### src/rtl/spi_slave.sv
// spi_slave: oversampled SPI peripheral endpoint, MSB-first, all CPOL/CPHA modes, buffered TX byte
module spi_slave (
    input  logic       clk,
    input  logic       reset,
    input  logic       cpol,
    input  logic       cpha,
    input  logic [7:0] tx_data,
    input  logic       tx_write,
    output logic       tx_empty,
    output logic [7:0] rx_data,
    output logic       rx_valid,
    output logic       busy,
    input  logic       SCLK,
    input  logic       MOSI,
    input  logic       SS_N,
    output logic       MISO,
    output logic       miso_oe
);
    typedef enum logic {IDLE, ACTIVE} state_t;
    state_t      state;
    logic [2:0]  sclk_s;
    logic [2:0]  ss_s;
    logic [1:0]  mosi_s;
    logic [2:0]  bit_cnt;
    logic [7:0]  rx_shift;
    logic [7:0]  tx_shift;
    logic [7:0]  tx_buf;
    logic        sclk_chg;
    logic        lead;
    logic        trail;
    logic        sample;
    logic        drive;
    logic        ss_fall;
    logic [7:0]  next_tx;
    logic [7:0]  rx_next;
    assign sclk_chg = sclk_s[1] ^ sclk_s[2];
    assign lead     = sclk_chg & (sclk_s[1] ^ cpol);
    assign trail    = sclk_chg & ~(sclk_s[1] ^ cpol);
    assign sample   = cpha ? trail : lead;
    assign drive    = cpha ? lead : trail;
    assign ss_fall  = ss_s[2] & ~ss_s[1];
    assign next_tx  = tx_write ? tx_data : (tx_empty ? 8'hFF : tx_buf);
    assign rx_next  = {rx_shift[6:0], mosi_s[1]};
    assign MISO     = busy & tx_shift[7];
    assign miso_oe  = busy;
    // two-flop synchronizers for the bus pins, third SCLK/SS_N flop for edge detection
    always_ff @(posedge clk or negedge reset) begin
        if (!reset) begin
            sclk_s <= '0;
            ss_s   <= '1;
            mosi_s <= '0;
        end else begin
            sclk_s <= {sclk_s[1:0], SCLK};
            ss_s   <= {ss_s[1:0], SS_N};
            mosi_s <= {mosi_s[0], MOSI};
        end
    end
    // transfer FSM: select handling, shift registers, TX buffer and received byte
    always_ff @(posedge clk or negedge reset) begin
        if (!reset) begin
            state    <= IDLE;
            busy     <= 1'b0;
            bit_cnt  <= '0;
            rx_shift <= '0;
            tx_shift <= '0;
            tx_buf   <= '0;
            tx_empty <= 1'b1;
            rx_data  <= '0;
            rx_valid <= 1'b0;
        end else begin
            rx_valid <= 1'b0;
            if (tx_write) begin
                tx_buf   <= tx_data;
                tx_empty <= 1'b0;
            end
            if (state == IDLE) begin
                if (ss_fall) begin
                    state    <= ACTIVE;
                    busy     <= 1'b1;
                    bit_cnt  <= '0;
                    rx_shift <= '0;
                    tx_shift <= next_tx;
                    tx_empty <= 1'b1;
                end
            end else if (ss_s[1]) begin
                state    <= IDLE;
                busy     <= 1'b0;
                bit_cnt  <= '0;
                rx_shift <= '0;
            end else begin
                if (sample) begin
                    rx_shift <= rx_next;
                    bit_cnt  <= bit_cnt + 3'd1;
                    if (bit_cnt == 3'd7) begin
                        rx_data  <= rx_next;
                        rx_valid <= 1'b1;
                        if (cpha) begin
                            tx_shift <= next_tx;
                            tx_empty <= 1'b1;
                        end
                    end
                end
                if (drive) begin
                    if (!cpha && bit_cnt == 3'd0) begin
                        tx_shift <= next_tx;
                        tx_empty <= 1'b1;
                    end else if (!cpha || bit_cnt != 3'd0) begin
                        tx_shift <= {tx_shift[6:0], 1'b0};
                    end
                end
            end
        end
    end
endmodule

### config.mk
export PLATFORM = ihp-sg13g2
export DESIGN_NAME = spi_slave
export DESIGN_NICKNAME = d
export VERILOG_FILES = /design/src/rtl/spi_slave.sv
export SDC_FILE = /design/constraint.sdc
export NUM_CORES = 1
export LEC_CHECK = 0
export BUFFER_PORTS_ARGS = -buffer_cell sg13g2_buf_2
export CAP_MARGIN = 20
export CORE_UTILIZATION = 56
export DETAILED_ROUTE_END_ITERATION = 7
export GPL_ROUTABILITY_DRIVEN = 0
export PLACE_DENSITY_LB_ADDON = 0.1
export SLEW_MARGIN = 20
export SYNTH_ARGS = -nofsm -noshare
export SYNTH_HDL_FRONTEND = slang
export SYNTH_SLANG_ARGS = --single-unit
### constraint.sdc
create_clock -name clk -period 1.4 [get_ports clk]
set_input_delay 0.21 -clock clk [delete_from_list [all_inputs] [get_ports clk]]
set_output_delay 0.21 -clock clk [all_outputs]
set_load 0.01 [all_outputs]
* Word level (Yosys, flattened, before mapping) *
Cells that the tools add are included.

word-level totals
  bits in registers = 46
  bits of input ports = 16
  output and inout port bits = 13
  logic and storage cells = 75

cells by class
  add/sub/neg operators = 1
  eq/ne operators = 4
  mux-type cells = 40
  bitwise operators = 8
  reductions and logical operators = 10

operators by type and width
  cell                   number
  $mux W8                11
  $mux W7                4
  $mux W1                21
  $mux W3                4
  $reduce_and A2 Y1      3
  $and A1 B1 Y1          4
  $reduce_and A4 Y1      1
  $add A3 B1 Y3 const B  1
  $eq A3 B3 Y1 const B   1
  $logic_not A3 Y1       1
  $ne A3 B1 Y1 const B   1
  $reduce_bool A3 Y1     1
  $ne A2 B1 Y1 const B   1
  $ne A2 B2 Y1 const B   1
  $not A1 Y1             2
  $reduce_bool A2 Y1     1
  $xor A1 B1 Y1          2
  $logic_and A1 B1 Y1    1
  $logic_not A1 Y1       1
  $logic_or A1 B1 Y1     1

* Longest topological paths before layout *
Gate-level depths: netlist of run 1.

  depth after elaboration = 10
  gate-level depth with buffers = 7
  depth with buffers taken out = 6

* Worst setup path after synthesis of run 1 *
No wires, ideal clock.

  path kind = reg2reg
  start point = register sclk_s[1]
  end point = register rx_data[0]
  library setup time = 0.122 ns
  arrival time = 1.026 ns
  data required time = 1.278 ns
  path slack = 0.252 ns
  stages on the path, launching flop included = 8
  buffers on the path = 2
  period minus slack after synthesis = 1.148 ns
  path through = dfrbpq_1 nor2b_1 mux2_2 and2_2 buf_8 and2_2 buf_8 mux2_1

on the way
  longest elaborated chain between the ends = 5
  elaborated cells on any way between the ends = 7
  classes of those cells = mux: 1; bitwise: 5; reduce/logical: 1

ends and longest elaborated chain
  item                           RTL line  RTL
  from (decl)                    21        logic [2:0] sclk_s;
  from (signal assigned)         53        sclk_s <= {sclk_s[1:0], SCLK};
  $xor A1 B1 Y1                  37, 38
  $not A1 Y1                     38        assign trail = sclk_chg & ~(sclk_s[1] ^ cpol);
  $and A1 B1 Y1                  38
  $mux W1 *                      39        assign sample = cpha ? trail : lead;
  $reduce_and A4 Y1 (no line) *  n/a
  to (signal assigned)           95        rx_data <= rx_next;
  to (decl)                      10        output logic [7:0] rx_data,

Every way passes the cells marked *; elsewhere a longest branch is shown, timed or not.
A chain may end at the register's enable or synchronous reset.

* Worst setup path after layout of run 1 *
  start point = register sclk_s[1]
  end point = register bit_cnt[2]

on the way
  longest elaborated chain between the ends = 6
  elaborated cells on any way between the ends = 8
  classes of those cells = eq/ne: 1; mux: 1; bitwise: 5; reduce/logical: 1

ends and longest elaborated chain
  item                           RTL line  RTL
  $xor A1 B1 Y1                  37, 38
  $not A1 Y1                     38
  $and A1 B1 Y1                  38
  $mux W1 *                      39
  $ne A3 B1 Y1 (no line) *       n/a
  $reduce_and A2 Y1 (no line) *  n/a
  to (signal assigned)           93        bit_cnt <= bit_cnt + 3'd1;
  to (decl)                      24        logic [2:0] bit_cnt;

Marks and branches as above.

==> results of run 1 <==
[final cells by class]
cell class              count  share of cell area [%]
inverters                  15                    1.95
flip-flops and latches     46                    53.9
clock inverters             2                   0.260
multi-input cells         115                    31.5
repair buffers             46                    9.32
clock buffers               9                    3.12
[repair_timing]
item,4_1_cts,5_1_grt
hold buffers,0,0
hold endpoints to repair,0,0
gates resized for setup,0,1
setup buffers,0,0
setup endpoints to repair,0,1
[synthesized netlist by cell type]
cell      instances  share of area (%)
nand2b_1          2               0.48
mux2_2            1               0.53
nor2b_1           2               0.48
nor2b_2           1               0.34
and4_1            1               0.39
nand3b_1          2               0.68
nor2_1            7                1.4
a22oi_1          16                4.6
and2_1            1               0.24
and2_2            3               0.87
and3_1            5                1.7
nand3_1           4               0.97
buf_1             4               0.77
inv_1            15                2.2
nand4_1           1               0.29
or3_1             2               0.68
buf_8             2                1.3
a21oi_1           2               0.48
a21o_1            7                2.4
mux2_1           17                8.2
o21ai_1          24                5.8
a21oi_2           2               0.77
nand2_2           1               0.29
or2_1             1               0.24
nand2_1           9                1.7
xor2_1            2               0.77
buf_4             2               0.77
and3_2            2               0.68
dfrbpq_1         46                 60
[sequential cells by signal (all words and copies together), names as in the netlist, 2 cells and up]
register,cells
tx_buf,8
mosi_s,2
bit_cnt,3
sclk_s,3
rx_shift,7
rx_data,8
tx_shift,8
ss_s,3
[per-layer routing]
layer	up-vias	routed length, um	part of all wire [%]
Metal1	781	-	-
Metal2	675	3130	52
Metal3	37	2640	44
Metal4	2	219	3.7
Metal5	-	7	0.12
[critical path: stages, from the launching register on]
cell      delay [ps]
dfrbpq_1         230
nor2b_2          170
mux2_2           150
and2_2           130
buf_1            170
nand3_1          150
o21ai_1          100
[placed cells by master, fill, tap and decap left out, drive strengths merged]
cell    instances
or3             2
buf            55
nor2b           3
or2             1
nor2            7
xor2            2
inv            17
and4            1
a21oi           4
a21o            7
nand2          10
dfrbpq         46
mux2           18
o21ai          24
nand3           4
nand4           1
and2            4
nand3b          2
a22oi          16
and3            7
nand2b          2
[cells by family after synthesis]
family,Yosys count
mux,18
simple gates,44
compound gates,51
buf+inv,23
flops,46
xor+xnor,2
[power groups by stage]
stage / Clock [W] / Combinational (W) / Sequential, W
after floorplan: 0 / 0.000151 / 0.00193
after global placement: 0 / 0.000218 / 0.00194
after detailed placement: 0 / 0.000229 / 0.00194
after CTS: 0.000526 / 0.000231 / 0.00192
after global routing: 0.000580 / 0.000257 / 0.00193
final: 0.000514 / 0.000232 / 0.00192
[worst min path at each step]
| stage | start | endpoint | slack [ps] | cells after the start |
|---|---|---|---|---|
| 6_report | MOSI | mosi_s[0] | 70 | 1 |
| 5_1_grt | MOSI | mosi_s[0] | 40 | 1 |
| 4_1_cts | MOSI | mosi_s[0] | 60 | 1 |
| 3_5_place_dp | sclk_s[0] | sclk_s[1] | 190 | 0 |
| 3_3_place_gp | sclk_s[0] | sclk_s[1] | 180 | 0 |
| 2_1_floorplan | mosi_s[0] | mosi_s[1] | 180 | 0 |
[per-stage QoR]
step                setup WS, ps  hold slack (ps)  utilization (%)  power (W)
finish                       180             71.1             64.6    0.00267
global route                65.8             37.8             64.6    0.00277
CTS                          135             60.5             64.5    0.00268
detailed placement          79.2              191             62.4    0.00217
global placement             177              184             62.4    0.00216
floorplan                    252              184                -    0.00208
==> impl_metrics.csv, run 1 <==
group,metric,value,unit
place,port_buffers,28,
clocking,cts-htree-levels,3,
power_and_ir_drop,power_frac_clock,19.3,%
setup_path,cp-endpoint,"bit_cnt[2]",
power_and_ir_drop,switchingPower,0.000444,W
place,placed_cell_area,4040,um^2
clocking,clock_sink_count,46,
setup_path,startpoint,"sclk_s[1]",
place,dpl.cell_count,222,
layout,drive_gt1_share,21.9,%
power_and_ir_drop,combPwrFrac,8.7,%
sta,finalSetupTns,0,ps
floorplan,num_rows,21,
layout,nNetsFinal,249,
layout,syn2layout_area_growth,11.5,%
min_path,hold_class,"input port to flip-flop",
floorplan,pin_count,29,
grt,grt_pass1_vias,1597,
power_and_ir_drop,vdd_ir_drop_max,4.23,mV
power_and_ir_drop,cellLeakagePower,167,nW
setup_path,crit_type,"flip-flop to flip-flop",
power_and_ir_drop,swShare,16.6,%
detailed_routing,drt-vias-per-instance,6.42,
sta,maxSlewViolCount,0,
setup_path,critPathLaunchType,"flip-flop",
layout,nFillCells,315,
logic_synthesis,synth_simple_gate_area_share,11.4,%
logic_synthesis,ys_types,29,
sta,rsz0062_at_grt,"no",
place,dp.final_hpwl,4.61,mm
clocking,clk_path_buf_depth,2,
layout,seqCellArea,2250,um^2
layout,multi_input_area,1320,um^2
grt,overflow,0,
logic_synthesis,ys_warn_count,1,
sta,finalCritPeriodShare,87.2,%
setup_path,cp-end-kind,"flip-flop",
sta,relSlewSlack,88.5,%
clocking,cts-buffers-inserted,9,
setup_path,reg2reg_slack,180,ps
setup_path,r2r_start,"sclk_s[1]",
logic_synthesis,synth-xor-area-share,0.773,%
logic_synthesis,synth_comb_area_leader,"compound AO/OA/AOI/OAI gates",
logic_synthesis,synth_compound_area_share,14.1,%
clocking,cts_tree,"built",
detailed_routing,dr.pass1.iters,4,
clocking,cts_root_buf,"buf_4",
layout,antenna-diode-count,0,
grt,antenna_found_initial,0,
detailed_routing,antenna_left,0,
power_and_ir_drop,intPower,0.00222,W
sta,fin_crit,1220,ps
power_and_ir_drop,power.density,638,nW/um^2
logic_synthesis,netlist_area,3750,um^2
floorplan,dieArea,13700,um^2
grt,grt_max_degree,9,
setup_path,r2r_end,"bit_cnt[2]",
clocking,clkTransAtPathRegs,40,ps
clocking,insertion_delay,230,ps
detailed_routing,drc_errors,0,
floorplan,n_tap_cell,0,
sta,finalClockSkew,7.13,ps
setup_path,crit_arrival,1320,ps
logic_synthesis,yosys_register_bits,46,
floorplan,die_width,117,um
sta,drv_fanout,0,
detailed_routing,drtIter0Drc,78,
sta,setup_viol_count_final,0,
layout,fin_area,4180,um^2
run_status,status,"finished, final reports clean",
detailed_routing,vias,1495,
grt,metal4_usage,0,%
setup_path,rr_worst_depth,6,
logic_synthesis,muxShareOfSynthArea,8.75,%
floorplan,initial_core_util,58.0,%
detailed_routing,routedWlPerCell,25.7,um
sta,max_freq,0.820,GHz
floorplan,coreArea,6480,um^2
grt,grtUsagemetal3,9.79,%
floorplan,die_h,117,um
setup_path,cp_max_fo,8,
grt,grt_pass1_wl,9.94,mm
sta,hold_viol_final,0,
grt,grt-busiest-layer,"Metal2",
setup_path,required,1500,ps
detailed_routing,wirelength,6.00,mm
power_and_ir_drop,seqPwrFrac,72.0,%
logic_synthesis,avgSynthCellArea,20.4,um^2
run,cap_violations,0,
logic_synthesis,syn_inst,184,
logic_synthesis,seq_area_frac_synth,60.0,%
layout,instances_no_fill,233,
sta,tightestPinTransition,287,ps
grt,grt_use_metal2,17.3,%
logic_synthesis,synth_fp_nets,200,
grt,grt_use_total,6.53,%
Power figures use the tool's default switching activity.
==> run 2: changes to the inputs <==
Settings changed: CTS_BUF_LIST set to sg13g2_buf_8 sg13g2_buf_16.
==> run 2 against run 1 <==
Combinational power barely moved. Largest cell class unchanged. Sequential cell count did not move. Highest routed layer is now Metal4. Cell count did not move. First-iteration DRC count fell by 2.6%.
==> impl_metrics.csv, run 2 (synthesis results as in run 1) <==
group,metric,value,unit
run_status,status,"finished, final reports clean",
sta,maxSlewViolCount,0,
min_path,min_path_cells,1,
detailed_routing,antenna_left,0,
floorplan,initial_core_util,58.0,%
sta,rsz0062_at_grt,"no",
sta,finalClockSkew,2.80,ps
layout,antenna-diode-count,0,
clocking,insertion_delay,170,ps
clocking,clk_path_buf_depth,2,
clocking,cts_root_buf,"buf_8",
sta,finalSetupTns,0,ps
floorplan,pin_count,29,
layout,final_common_cell,"dfrbpq_1",
power_and_ir_drop,power.density,692,nW/um^2
setup_path,r2r_end,"bit_cnt[2]",
clocking,postCtsSetupBuffers,0,
place,placed_cell_area,4040,um^2
clocking,hold_buffers,0,
floorplan,dieArea,13700,um^2
place,dp.final_hpwl,4.61,mm
layout,fin_area,4260,um^2
setup_path,critPathLaunchType,"flip-flop",
detailed_routing,drtIter0Drc,76,
layout,seqCellArea,2250,um^2
layout,nFillCells,314,
detailed_routing,drc_errors,0,
sta,drv_fanout,0,
layout,mostFrequentLayoutCells,"dfrbpq_1, buf_2, o21ai_1",
power_and_ir_drop,swShare,16.4,%
grt,grt_max_degree,9,
clocking,post_cts_resized,0,
grt,grt_pass1_vias,1598,
sta,fin_ws,125,ps
sta,tightestPinTransition,289,ps
power_and_ir_drop,power,0.00295,W
min_path,hold_start,"MOSI",
sta,worst_hold_slack,127,ps
sta,max_freq,0.785,GHz
grt,grt_use_total,6.54,%
detailed_routing,dr.pass1.iters,4,
setup_path,required,1440,ps
power_and_ir_drop,power_frac_clock,26.7,%
power_and_ir_drop,switchingPower,0.000483,W
floorplan,die_h,117,um
run,cap_violations,0,
setup_path,crit_arrival,1320,ps
floorplan,n_tap_cell,0,
layout,top_regs,"rx_data x8, tx_buf x8, tx_shift x8",
power_and_ir_drop,combPwrFrac,7.9,%
sta,fin_crit,1270,ps
power_and_ir_drop,vdd_ir_drop_max,4.24,mV
setup_path,rr_worst_depth,6,
grt,grt_pass1_wl,9.94,mm
sta,hold_viol_final,0,
layout,nNetsFinal,249,
clocking,cts-htree-levels,3,
floorplan,coreArea,6480,um^2
setup_path,cp_max_fo,8,
power_and_ir_drop,cellLeakagePower,164,nW
min_path,hold_class,"input port to flip-flop",
setup_path,r2r_start,"sclk_s[1]",
min_path,hold_end,"mosi_s[0]",
floorplan,num_rows,21,
setup_path,cp-end-kind,"flip-flop",
power_and_ir_drop,intPower,0.00247,W
detailed_routing,wirelength,6.01,mm
power_and_ir_drop,seqPwrFrac,65.4,%
clocking,cts-buffers-inserted,9,
place,port_buffers,28,
clocking,clkTransAtPathRegs,30,ps
setup_path,crit_type,"flip-flop to flip-flop",
place,post-place-ws,79.2,ps
grt,overflow,0,
clocking,clock_sink_count,46,
layout,syn2layout_area_growth,13.5,%
floorplan,die_width,117,um
detailed_routing,vias,1504,
clocking,cts_tree,"built",
sta,finalCritPeriodShare,91.0,%
layout,drive_gt1_share,21.5,%
detailed_routing,routedWlPerCell,25.8,um
setup_path,startpoint,"sclk_s[1]",
sta,setup_viol_count_final,0,
grt,antenna_found_initial,0,
setup_path,reg2reg_slack,130,ps
sta,relSlewSlack,88.5,%
layout,multi_input_area,1310,um^2
detailed_routing,drt-vias-per-instance,6.45,
[run 2: cell types whose count changed in the layout (fill, tap and decap cells not counted)]
cell | before | now
buf_8 | 0 | 9
nor2b_1 | 1 | 2
buf_4 | 9 | 0
nor2b_2 | 2 | 1
[run 2: cell type report]
class | instances | area share (%)
flip-flops and latches | 46 | 52.9
multi-input cells | 115 | 30.8
repair buffers | 46 | 9.15
clock buffers | 9 | 4.98
inverters | 15 | 1.92
clock inverters | 2 | 0.255
[run 2: metrics by stage]
stage	utilization [%]	instances
after CTS	65.8	233
after floorplan	-	184
final	65.8	233
after global placement	62.4	222
after global routing	65.8	233
after detailed placement	62.4	222
[run 2: power groups by stage]
stage | Combinational (W) | Sequential [W] | Clock [W]
floorplan | 0.000151 | 0.00193 | 0
global placement | 0.000218 | 0.00194 | 0
detailed placement | 0.000229 | 0.00194 | 0
CTS | 0.000231 | 0.00193 | 0.000802
global route | 0.000257 | 0.00194 | 0.000855
finish | 0.000232 | 0.00193 | 0.000789
[run 2: critical path, stage by stage, from the launching register on]
cell,delay (ps)
dfrbpq_1,220
nor2b_1,200
mux2_2,180
and2_2,130
buf_1,170
nand3_1,150
o21ai_1,100
[run 2: worst max path at each step]
| stage | end |
|---|---|
| 3_5_place_dp | rx_shift[1] |
| 2_1_floorplan | rx_data[0] |
| 4_1_cts | bit_cnt[2] |
| 6_report | bit_cnt[2] |
| 3_3_place_gp | rx_shift[2] |
| 5_1_grt | bit_cnt[2] |
[run 2: per-layer routing]
layer   routed length [um]  share of wire [%]  GRT usage [%]
Metal3                2640                 44           9.87
Metal5                   0                  0              0
Metal4                 192                3.2              0
Metal2                3170                 53           17.2
